`src/rtl/wb_pkg.sv`:
```
// -----------------------------------------------------------------------------
// wb_pkg
// Shared types for the multi-lane write-back/retire stage.
//   WbEntry   : one completed instruction as held in the retire queue
//   HaltCause : encoding of the sticky halt cause output
//   WbState   : retire FSM states
//   SYS_*     : syscall numbers recognised in $v0
// -----------------------------------------------------------------------------
package wb_pkg;

    localparam logic [31:0] SYS_PRINT_INT = 32'd1;
    localparam logic [31:0] SYS_EXIT      = 32'd10;

    // "reg" is a keyword, so the destination register field is named rd.
    typedef struct packed {
        logic [31:0] pc;
        logic [31:0] data;
        logic [31:0] v0;
        logic [31:0] a0;
        logic [4:0]  rd;
        logic        wen;
        logic        syscall;
        logic        exc;
    } WbEntry;

    typedef enum logic [1:0] {
        CauseNone       = 2'd0,
        CauseExit       = 2'd1,
        CauseOverflow   = 2'd2,
        CauseBadSyscall = 2'd3
    } HaltCause;

    typedef enum logic [1:0] {
        StRun    = 2'd0,
        StPrint  = 2'd1,
        StHalted = 2'd2
    } WbState;

endpackage

```
`src/rtl/retire_queue.sv`:
```
// -----------------------------------------------------------------------------
// retire_queue
// In-order circular FIFO of WbEntry with up to LANES pushes and LANES pops
// per cycle. The head window always shows the LANES oldest slots; entries
// beyond o_count are stale and must be ignored by the consumer.
//   clock, reset     : clock, asynchronous active-low reset
//   i_flush          : discard all contents (wins over push/pop)
//   i_push_count     : number of entries taken from i_push_entries[0..]
//   i_push_entries   : compacted entries to append
//   i_pop_count      : number of head entries to drop
//   o_head           : LANES oldest slots, oldest at index 0
//   o_count          : registered occupancy
// -----------------------------------------------------------------------------
module retire_queue
    import wb_pkg::*;
#(
    parameter int unsigned LANES = 2,
    parameter int unsigned DEPTH = 8
) (
    input  logic                         clock,
    input  logic                         reset,
    input  logic                         i_flush,
    input  logic [$clog2(LANES+1)-1:0]   i_push_count,
    input  WbEntry [LANES-1:0]           i_push_entries,
    input  logic [$clog2(LANES+1)-1:0]   i_pop_count,
    output WbEntry [LANES-1:0]           o_head,
    output logic [$clog2(DEPTH):0]       o_count
);

    localparam int PW = $clog2(DEPTH);
    localparam int CW = $clog2(LANES + 1);
    localparam int QW = PW + 1;

    WbEntry           r_mem [DEPTH];
    logic [PW-1:0]    r_wptr;
    logic [PW-1:0]    r_rptr;
    logic [QW-1:0]    r_count;

    always_ff @(posedge clock) begin
        for (int i = 0; i < LANES; i++) begin
            if (CW'(i) < i_push_count) begin
                r_mem[r_wptr + PW'(i)] <= i_push_entries[i];
            end
        end
    end

    always_ff @(posedge clock or negedge reset) begin
        if (!reset) begin
            r_wptr  <= '0;
            r_rptr  <= '0;
            r_count <= '0;
        end else if (i_flush) begin
            r_wptr  <= '0;
            r_rptr  <= '0;
            r_count <= '0;
        end else begin
            r_wptr  <= r_wptr + PW'(i_push_count);
            r_rptr  <= r_rptr + PW'(i_pop_count);
            r_count <= r_count + QW'(i_push_count) - QW'(i_pop_count);
        end
    end

    always_comb begin
        for (int i = 0; i < LANES; i++) begin
            o_head[i] = r_mem[r_rptr + PW'(i)];
        end
    end

    assign o_count = r_count;

endmodule

```
`src/rtl/writeback_retire_unit.sv`:
```
// -----------------------------------------------------------------------------
// writeback_retire_unit
// Multi-lane in-order write-back/retire stage. Buffers bundles from MEM/WB in
// a retire queue, retires ordinary entries to LANES GPR write ports, services
// print_int/exit syscalls and halts precisely on overflow.
// Optional feature macro: WB_TRACE_EN (text trace of retirement plus $finish
// one cycle after the halt; simulation only).
// Ports:
//   clock, reset                 : clock, asynchronous active-low reset
//   inValid/inReady, inCount     : bundle handshake and valid lane count
//   inPc/inData/inV0/inA0/inReg  : per-lane packed instruction fields
//   inWen/inSyscall/inExc        : per-lane flags
//   gprWrite*                    : registered GPR write ports, port 0 oldest
//   printValid/printValue/Ready  : print_int console handshake
//   halted/haltCause/haltPc      : sticky halt status
//   retiredCount                 : entries popped since reset (wraps)
//   traceFile                    : trace descriptor (WB_TRACE_EN only)
// -----------------------------------------------------------------------------
module writeback_retire_unit
    import wb_pkg::*;
#(
    parameter int unsigned LANES = 2,
    parameter int unsigned DEPTH = 8
) (
    input  logic                         clock,
    input  logic                         reset,
    input  logic                         inValid,
    output logic                         inReady,
    input  logic [$clog2(LANES+1)-1:0]   inCount,
    input  logic [LANES*32-1:0]          inPc,
    input  logic [LANES*32-1:0]          inData,
    input  logic [LANES*32-1:0]          inV0,
    input  logic [LANES*32-1:0]          inA0,
    input  logic [LANES*5-1:0]           inReg,
    input  logic [LANES-1:0]             inWen,
    input  logic [LANES-1:0]             inSyscall,
    input  logic [LANES-1:0]             inExc,
    output logic [LANES-1:0]             gprWriteEnabled,
    output logic [LANES*5-1:0]           gprWriteRegister,
    output logic [LANES*32-1:0]          gprWriteInput,
    output logic                         printValid,
    output logic [31:0]                  printValue,
    input  logic                         printReady,
    output logic                         halted,
    output logic [1:0]                   haltCause,
    output logic [31:0]                  haltPc,
    output logic [31:0]                  retiredCount,
    input  integer                       traceFile
);

    localparam int CW = $clog2(LANES + 1);
    localparam int QW = $clog2(DEPTH) + 1;

    WbState               r_state;
    WbState               w_state_next;
    HaltCause             r_halt_cause;
    HaltCause             w_cause_next;
    logic [31:0]          r_halt_pc;
    logic [31:0]          w_halt_pc_next;
    logic [31:0]          r_retired;
    logic [LANES-1:0]     r_we;
    logic [LANES*5-1:0]   r_reg;
    logic [LANES*32-1:0]  r_data;
    logic [LANES-1:0]     w_we_next;
    logic [LANES*5-1:0]   w_reg_next;
    logic [LANES*32-1:0]  w_data_next;

    WbEntry [LANES-1:0]   w_lane;
    WbEntry [LANES-1:0]   w_push_entries;
    WbEntry [LANES-1:0]   w_head;
    logic [CW-1:0]        w_push_count;
    logic [CW-1:0]        w_q_push_count;
    logic [CW-1:0]        w_pop_count;
    logic [QW-1:0]        w_occ;
    logic                 w_push;
    logic                 w_halt_now;

    // Ready depends only on registered state, never on this cycle's pops.
    assign inReady = reset && (r_state != StHalted) && (w_occ <= QW'(DEPTH - LANES));
    assign w_push  = inValid && inReady;

    always_comb begin
        for (int i = 0; i < LANES; i++) begin
            w_lane[i] = '{
                pc:      inPc[i*32 +: 32],
                data:    inData[i*32 +: 32],
                v0:      inV0[i*32 +: 32],
                a0:      inA0[i*32 +: 32],
                rd:      inReg[i*5 +: 5],
                wen:     inWen[i],
                syscall: inSyscall[i],
                exc:     inExc[i]
            };
        end
    end

    // Compact live lanes towards slot 0, dropping PC==0 bubbles.
    always_comb begin
        int k;
        k = 0;
        w_push_entries = '0;
        for (int i = 0; i < LANES; i++) begin
            if (CW'(i) < inCount && w_lane[i].pc != 32'h0) begin
                for (int j = 0; j < LANES; j++) begin
                    if (j == k) begin
                        w_push_entries[j] = w_lane[i];
                    end
                end
                k = k + 1;
            end
        end
        w_push_count = CW'(k);
    end

    assign w_q_push_count = w_push ? w_push_count : '0;

    retire_queue #(
        .LANES (LANES),
        .DEPTH (DEPTH)
    ) u_retire_queue (
        .clock          (clock),
        .reset          (reset),
        .i_flush        (w_halt_now),
        .i_push_count   (w_q_push_count),
        .i_push_entries (w_push_entries),
        .i_pop_count    (w_pop_count),
        .o_head         (w_head),
        .o_count        (w_occ)
    );

    // Retire FSM: next state, pop count and write-port contents.
    always_comb begin
        int   n;
        logic stop;
        w_state_next   = r_state;
        w_pop_count    = '0;
        w_halt_now     = 1'b0;
        w_cause_next   = r_halt_cause;
        w_halt_pc_next = r_halt_pc;
        w_we_next      = '0;
        w_reg_next     = '0;
        w_data_next    = '0;
        n              = 0;
        stop           = 1'b0;
        case (r_state)
            StRun: begin
                if (w_occ != '0) begin
                    if (w_head[0].exc) begin
                        w_pop_count    = CW'(1);
                        w_halt_now     = 1'b1;
                        w_state_next   = StHalted;
                        w_cause_next   = CauseOverflow;
                        w_halt_pc_next = w_head[0].pc;
                    end else if (w_head[0].syscall) begin
                        if (w_head[0].v0 == SYS_PRINT_INT) begin
                            w_state_next = StPrint;
                        end else begin
                            w_pop_count    = CW'(1);
                            w_halt_now     = 1'b1;
                            w_state_next   = StHalted;
                            w_cause_next   = (w_head[0].v0 == SYS_EXIT) ? CauseExit
                                                                        : CauseBadSyscall;
                            w_halt_pc_next = w_head[0].pc;
                        end
                    end else begin
                        // Longest run of ordinary entries from the head.
                        for (int i = 0; i < LANES; i++) begin
                            if (!stop && QW'(i) < w_occ && !w_head[i].syscall
                                    && !w_head[i].exc) begin
                                n = n + 1;
                            end else begin
                                stop = 1'b1;
                            end
                        end
                        w_pop_count = CW'(n);
                        for (int i = 0; i < LANES; i++) begin
                            if (i < n && w_head[i].wen && w_head[i].rd != 5'd0) begin
                                w_we_next[i] = 1'b1;
                                // A younger write to the same register in this group wins.
                                for (int j = i + 1; j < LANES; j++) begin
                                    if (j < n && w_head[j].wen && w_head[j].rd == w_head[i].rd) begin
                                        w_we_next[i] = 1'b0;
                                    end
                                end
                            end
                            if (w_we_next[i]) begin
                                w_reg_next[i*5 +: 5]   = w_head[i].rd;
                                w_data_next[i*32 +: 32] = w_head[i].data;
                            end
                        end
                    end
                end
            end
            StPrint: begin
                if (printReady) begin
                    w_pop_count  = CW'(1);
                    w_state_next = StRun;
                end
            end
            StHalted: begin
                w_state_next = StHalted;
            end
            default: begin
                w_state_next = StRun;
            end
        endcase
    end

    always_ff @(posedge clock or negedge reset) begin
        if (!reset) begin
            r_state      <= StRun;
            r_halt_cause <= CauseNone;
            r_halt_pc    <= '0;
            r_retired    <= '0;
            r_we         <= '0;
            r_reg        <= '0;
            r_data       <= '0;
        end else begin
            r_state      <= w_state_next;
            r_halt_cause <= w_cause_next;
            r_halt_pc    <= w_halt_pc_next;
            r_retired    <= r_retired + 32'(w_pop_count);
            r_we         <= w_we_next;
            r_reg        <= w_reg_next;
            r_data       <= w_data_next;
        end
    end

    assign gprWriteEnabled  = r_we;
    assign gprWriteRegister = r_reg;
    assign gprWriteInput    = r_data;
    assign printValid       = (r_state == StPrint);
    assign printValue       = printValid ? w_head[0].a0 : 32'h0;
    assign halted           = (r_state == StHalted);
    assign haltCause        = r_halt_cause;
    assign haltPc           = r_halt_pc;
    assign retiredCount     = r_retired;

`ifdef WB_TRACE_EN
    always @(posedge clock) begin
        if (reset) begin
            for (int i = 0; i < LANES; i++) begin
                if (w_we_next[i]) begin
                    $display("@%h: $%0d <= %h", w_head[i].pc, w_head[i].rd, w_head[i].data);
                end
            end
            if (r_state == StPrint && printReady) begin
                $display("%0d", w_head[0].a0);
            end
            if (w_halt_now) begin
                if (w_cause_next == CauseOverflow) begin
                    $display("Runtime exception at %h: arithmetic overflow", w_halt_pc_next);
                end else if (w_cause_next == CauseExit) begin
                    $display("exit at %h", w_halt_pc_next);
                end else begin
                    $display("bad syscall at %h", w_halt_pc_next);
                end
            end
            if (r_state == StHalted) begin
                $finish;
            end
        end
    end
`else
    logic w_unused_trace;
    assign w_unused_trace = ^traceFile;
`endif

endmodule

```
`config.mk`:
```
export PLATFORM = asap7
export DESIGN_NAME = writeback_retire_unit
export DESIGN_NICKNAME = d
export VERILOG_FILES = /design/src/rtl/wb_pkg.sv /design/src/rtl/retire_queue.sv /design/src/rtl/writeback_retire_unit.sv
export SDC_FILE = /design/constraint.sdc
export NUM_CORES = 2
export LEC_CHECK = 0
export BUFFER_PORTS_ARGS = -buffer_cell BUFx2_ASAP7_75t_R
export CORE_ASPECT_RATIO = 0.8
export CORE_UTILIZATION = 50
export CORNER = TC
export CTS_CLUSTER_SIZE = 8
export DETAILED_ROUTE_END_ITERATION = 10
export PLACE_DENSITY_LB_ADDON = 0.3
export SLEW_MARGIN = 20
export SYNTH_ARGS = -nofsm -noshare
export SYNTH_HDL_FRONTEND = slang
export SYNTH_SLANG_ARGS = --single-unit
```
`constraint.sdc`:
```
# times in ps, capacitances in fF
create_clock -name clock -period 730 [get_ports clock]
set_clock_uncertainty 5 [all_clocks]
set_input_delay 146 -clock clock [delete_from_list [all_inputs] [get_ports clock]]
set_output_delay 146 -clock clock [all_outputs]
set_load 3 [all_outputs]
```
# Word-level counts from Yosys, hierarchy flattened
# Memories as Yosys holds them, arrays and structs flattened.
# Index checks and enable logic that the tools add are counted.
[classes] add_sub_neg=9 n_lt_le_gt_ge=9 n_eq_ne=11 mux=81 reduce_logical=30
[op_table] operator="32-bit two-way mux" count=15
[op_table] operator="136-bit two-way mux" count=3
[op_table] operator="272-bit two-way mux" count=1
[op_table] operator="64-bit two-way mux" count=4
[op_table] operator="32-bit nonzero test" count=2
[op_table] operator="10-bit two-way mux" count=4
[op_table] operator="2-bit two-way mux" count=18
[op_table] operator="32-bit by 2-bit adder with 32-bit output" count=1
[op_table] operator="32-bit by 2-bit adder with 32-bit output (second input constant)" count=1
[op_table] operator="2-bit by 32-bit == test with 1-bit output (first input constant)" count=1
[op_table] operator="32-bit by 1-bit == test with 1-bit output (second input constant)" count=1
[op_table] operator="32-bit by 4-bit == test with 1-bit output (second input constant)" count=1
[op_table] operator="32-bit zero test" count=1
[op_table] operator="1-bit by 32-bit less-than comparator with 1-bit output (first input constant)" count=1
[op_table] operator="2-bit by 32-bit less-than comparator with 1-bit output (first input constant)" count=1
[op_table] operator="1-bit two-way mux" count=29
[op_table] operator="1-bit logical AND" count=15
[op_table] operator="5-bit two-way mux" count=2
[op_table] operator="5-bit nonzero test" count=2
[op_table] operator="1-bit by 2-bit less-than comparator with 1-bit output (first input constant)" count=4
[op_table] operator="1-bit by 4-bit less-than comparator with 1-bit output (first input constant)" count=2
[op_table] operator="3-bit by 1-bit adder with 3-bit output (second input constant)" count=2
[op_table] operator="3-bit by 2-bit adder with 3-bit output" count=2
[op_table] operator="3-bit two-way mux" count=2
[op_table] operator="19 further kinds" count=25
[totals] register_bits=154 ram_bits=1088 in_bits=310 elab_cells=151 memories=1
[mem_list] memory="u_retire_queue.r_mem" depth=8 word_bits=136 read_ports=2 rd_clocked_by_memory_dff=0 write_ports=2 line_no="retire_queue.sv:34" source="WbEntry r_mem [DEPTH];"

# Longest topological paths before layout
# An unclocked memory read counts as a cell.
[depth] ltp_word=32 ltp_mapped=19

# Cells and area by module
# From an unflattened synthesis, not the netlist that was laid out.
[hier_totals] hier_cells=10182 area_unflattened_um2=1207.734
[by_module_without_submodules] mod="retire_queue" instances=1 cells_per_inst=9184 area_per_inst_um2=1077.929 seq_area_each_um2=321.052
[by_module_without_submodules] mod="writeback_retire_unit" instances=1 cells_per_inst=998 area_per_inst_um2=129.806 seq_area_each_um2=54.588

# Least setup slack after synthesis
# No wires, ideal clock.
[synth_timing] path_type="input -> register" start="input port inPc[36]" end="register u_retire_queue.r_count[2] (netlist: u_retire_queue.o_count[2])" arrival_time_ps=643.2 path_slack_ps=63.1 path_stages=14 n_path_buf=3 path_cell_list="BUFx3 > OR4x1 > OR5x1 > OR4x1 > AND2x4 > NAND3x2 > INVx4 > BUFx6f > BUFx2 > FAx1 > FAx1 > XNOR2x2 > XNOR2x2 > AND2x2"
[synth_between] elab_chain_len=7
[synth_lines] element="start, declared" line_no="writeback_retire_unit.sv:30" source="input logic [LANES*32-1:0] inPc,"
[synth_lines] element="32-bit nonzero test" line_no="writeback_retire_unit.sv:103" source="if (CW'(i) < inCount && w_lane[i].pc != 32'h0) begin"
[synth_lines] element="1-bit logical AND" line_no="writeback_retire_unit.sv:103"
[synth_lines] element="2-bit two-way mux" line_no="writeback_retire_unit.sv:103"
[synth_lines] element="2-bit two-way mux" line_no="writeback_retire_unit.sv:115" source="assign w_q_push_count = w_push ? w_push_count : '0;"
[synth_lines] element="4-bit by 2-bit adder with 4-bit output" line_no="retire_queue.sv:59" source="r_count <= r_count + QW'(i_push_count) - QW'(i_pop_count);"
[synth_lines] element="4-bit by 2-bit subtractor with 4-bit output" line_no="retire_queue.sv:59"
[synth_lines] element="4-bit two-way mux" line_no="retire_queue.sv:52" source="end else if (i_flush) begin"
[synth_lines] element="end signal, assigned" line_no="retire_queue.sv:59"
[synth_lines] element="end, declared" line_no="retire_queue.sv:37" source="logic [QW-1:0] r_count;"
# No other way between the ends.
# A chain may end at the register's enable or synchronous reset.

# Final worst setup path
[layout_timing] start="register u_retire_queue.r_rptr[1]" end="output port printValue[14]"
[layout_between] elab_chain_len=2
[layout_lines] element="start, declared" line_no="retire_queue.sv:36" source="logic [PW-1:0] r_rptr;"
[layout_lines] element="start signal, assigned" line_no="retire_queue.sv:58" source="r_rptr <= r_rptr + PW'(i_pop_count);"
[layout_lines] element="memory read 8 x 136 bit"
[layout_lines] element="32-bit two-way mux" line_no="writeback_retire_unit.sv:233" source="assign printValue = printValid ? w_head[0].a0 : 32'h0;"
[layout_lines] element="end, declared" line_no="writeback_retire_unit.sv:42" source="output logic [31:0] printValue,"
# No other way between the ends.

==> out/results.tsv <==
metric	value	unit
status	finished with violations	
failing checks	slew limit, setup timing	
worst-path cell chain	BUFx5 > BUFx16f > BUFx24 > OA211x2 > OR3x1 > OA211x2 > BUFx2	
Buf/Inv on CP	4	
Total Routed Length	30700	µm
largest net degree at the start of global routing	164	
area growth from synthesis to layout	9.91	%
Tightest Pin Transition	500	ps
Final period util	105	%
ratio of cells with drive above 1 in the final layout	30.4	%
Post-synth top flop	DFFHQNx1	
vias	79300	
DR iter-0 viols	3058	
Synth top area share	33.3	%
total power draw	0.00812	W
Hold WC Path Type	in -> async	
WS Path Type	reg -> out	
ranking of synthesized cells by area	DFFHQNx1, AO21x1, OA211x2	
arrival time worst endpoint	617	ps
startpoint class of the critical path	flop	
Initial Utilization	50.2	%
die height	41.0	µm
crit path capture type	primary output	
headroom to the max-slew limit	-56.2	%
RSZ-0062 raised after global routing	no	
clk slew on worst S/H paths	11	ps
Die ar.	2080	µm²
number of remaining DRC errors	0	
CP top delay family	buffers and inverters	
synthesized area per cell	0.131	µm²
Final Setup Violations	14	
Unique masters post-synth	49	
Leak Pwr	998	nW
Syn Std Cell Area	951	µm²
cell with the most instances after synthesis	AO21x1	
largest fanout on the critical path	108	
hold_buf cts	0	
# diodes	0	
Die W	50.8	µm
Post-DP HPWL	16400	µm
CP peak stage delay	84	ps
Port Buffer Count	454	
Root Buffer	BUFx16f	
row count	144	
routed len/inst	3.94	µm
GPL Wtd Cong	0.579	
Post-synth ARST share	12.4	%
Fin. Hold Viols	0	
core area	1890	µm²
max cap viols	0	
Net Sw Frac	28.7	%
post-route ant nets	0	
Slew Limit Fails	78	
first-pass GRT wire length	43300	µm
post-route setup slack	-37.6	ps
H-tree depth	4	
Cells after Synth	7269	
Clock power frac	42.3	%
register bit count reported by yosys	1242	
Int Pwr	0.00579	W
cell taking the most area after synthesis	DFFHQNx1	
CTS Sinks	1242	
Clock Path Buffers	3	
Synth top cells by count	AO21x1, DFFHQNx1, OA211x2	
Max Clock Freq	1300	MHz
Net Switching	0.00233	W
slowest stage cell, crit path	DFFASRHQNx1	
CTS tree	done	
number of vias per cell	10.2	
yosys warns	1	
Top cell by count, worst path	OA211x2	
vias in the first global route	68000	
Clk Latency, worst-skew pair	116	ps
Required @ worst endpoint	579	ps
Power Dens Cells	7770	nW/µm²
minimum clock period	768	ps
I/O Pins	487	
GRT overflow	0	
Seq pwr share	30.3	%
Worst VDD drop	6.23	mV
nets	7697	
Num CTS Buffers	173	
pre-CTS WS	15.3	ps
DRT Pass-1 Iters	5	
combinational power share	27.5	%
register area share after synthesis	39.5	%
GRT Util Overall	16.9	%
timing repair:
action / CTS / global route
hold endpoints to repair: 0 / 0
pin swaps: 0 / 2
setup buffers: 0 / 2
setup endpoints to repair: 32 / 16
resized for setup: 11 / 7
path summary, 6_finish.rpt:
check	cells past startpoint	start	slack (ps)	endpoint
worst min-delay path	1	reset	22	gprWriteEnabled[1]
min in group clock	1	u_retire_queue.r_mem[7][133]	48	u_retire_queue.r_mem[7][133]
worst min register to register	1	u_retire_queue.r_mem[7][133]	48	u_retire_queue.r_mem[7][133]
worst max register to register	17	u_retire_queue.r_rptr[1]	9	retiredCount[30]
worst max-delay path	7	u_retire_queue.r_rptr[1]	-38	printValue[14]
max in group asynchronous	3	reset	508	retiredCount[6]
kinds of logic after synthesis:
logic type	after synthesis	synth area share (%)
fa+ha+maj	6	0.121
other cells	1	0.00460
simple gates	1474	13.8
buf+inv	1526	9.85
compound gates	2978	36.0
flops	1242	39.5
xor+xnor	42	0.708
stage by stage:
step | hold WS, ps | setup TNS, ps | utilization, % | std cells | area (µm²)
global route | 13.9 | 0 | 55.2 | 7799 | 1050
finish | 22.3 | -331 | 55.2 | 7799 | 1050
CTS | 5.67 | 0 | 55.0 | 7788 | 1040
floorplan | 45.6 | 0 | - | 7422 | 958
detailed placement | 47.3 | 0 | 50.5 | 7557 | 956
global placement | 46.7 | 0 | 50.5 | 7557 | 956
power groups by stage:
stage          combinational (W)  clock [W]  sequential (W)
2_1_floorplan            0.00184          0         0.00248
3_3_place_gp             0.00215          0         0.00250
3_5_place_dp             0.00217          0         0.00250
4_1_cts                  0.00218    0.00343         0.00246
5_1_grt                  0.00229    0.00351         0.00247
6_report                 0.00223    0.00343         0.00246
state kept, by name, summed over array words and instances (netlist names):
signal                  flops
haltPc                     32
u_retire_queue.r_rptr       3
u_retire_queue.o_count      4
gprWriteRegister           10
retiredCount               32
r_state                     2
u_retire_queue.r_wptr       3
u_retire_queue.r_mem     1088
haltCause                   2
gprWriteInput              64
gprWriteEnabled             2
worst reg2reg max path, stage delays in order, from the launching register on:
cell         delay [ps]
DFFASRHQNx1          84
BUFx6f               42
AND2x2               72
AO21x1               26
AOI22x1              20
AO211x2              42
OR2x2                35
AOI221x1             30
AND2x2               35
NOR2x1               18
FAx1                 23
BUFx3                30
OR4x1                43
OR5x1                55
OR5x1                55
OR2x2                29
OR3x1                31
XNOR2x2              29
area by class of cell:
class                           count  area [µm²]
Clock buffer                      216        79.1
Tie cell                          154        6.74
Multi-Input combinational cell   4500         482
Tap cell                          361        10.5
Fill cell                        9231         848
Timing Repair Buffer              597        54.2
Sequential cell                  1242         376
Clock inverter                     15        5.76
Inverter                          714        31.8
cell usage in the layout (no fill, tap or decap), types with 154 or more instances in the layout:
cell            n
AND2x2        198
AO21x1       1107
AO221x1       491
AO32x1        163
BUFx2         495
BUFx24        182
DFFASRHQNx1   154
DFFHQNx1     1088
INVx1         709
NAND2x1       330
NOR2x1        524
OA211x2       760
OR2x2         173
TIEHIx1       154
per-layer routing:
| layer | track usage (%) | vias up | routed length, µm | share of wire [%] |
|---|---|---|---|---|
| M4 | 6.49 | 980 | 5850 | 19 |
| M7 | 0.0375 | - | 9 | 0.029 |
| M3 | 32.6 | 9056 | 13900 | 45 |
| M2 | 40.2 | 42800 | 9900 | 32 |
| M6 | 0 | 8 | 13 | 0.042 |
| M1 | - | 26500 | - | - |
| M5 | 3.63 | 24 | 1060 | 3.4 |
Power figures use the tool's default switching activity.
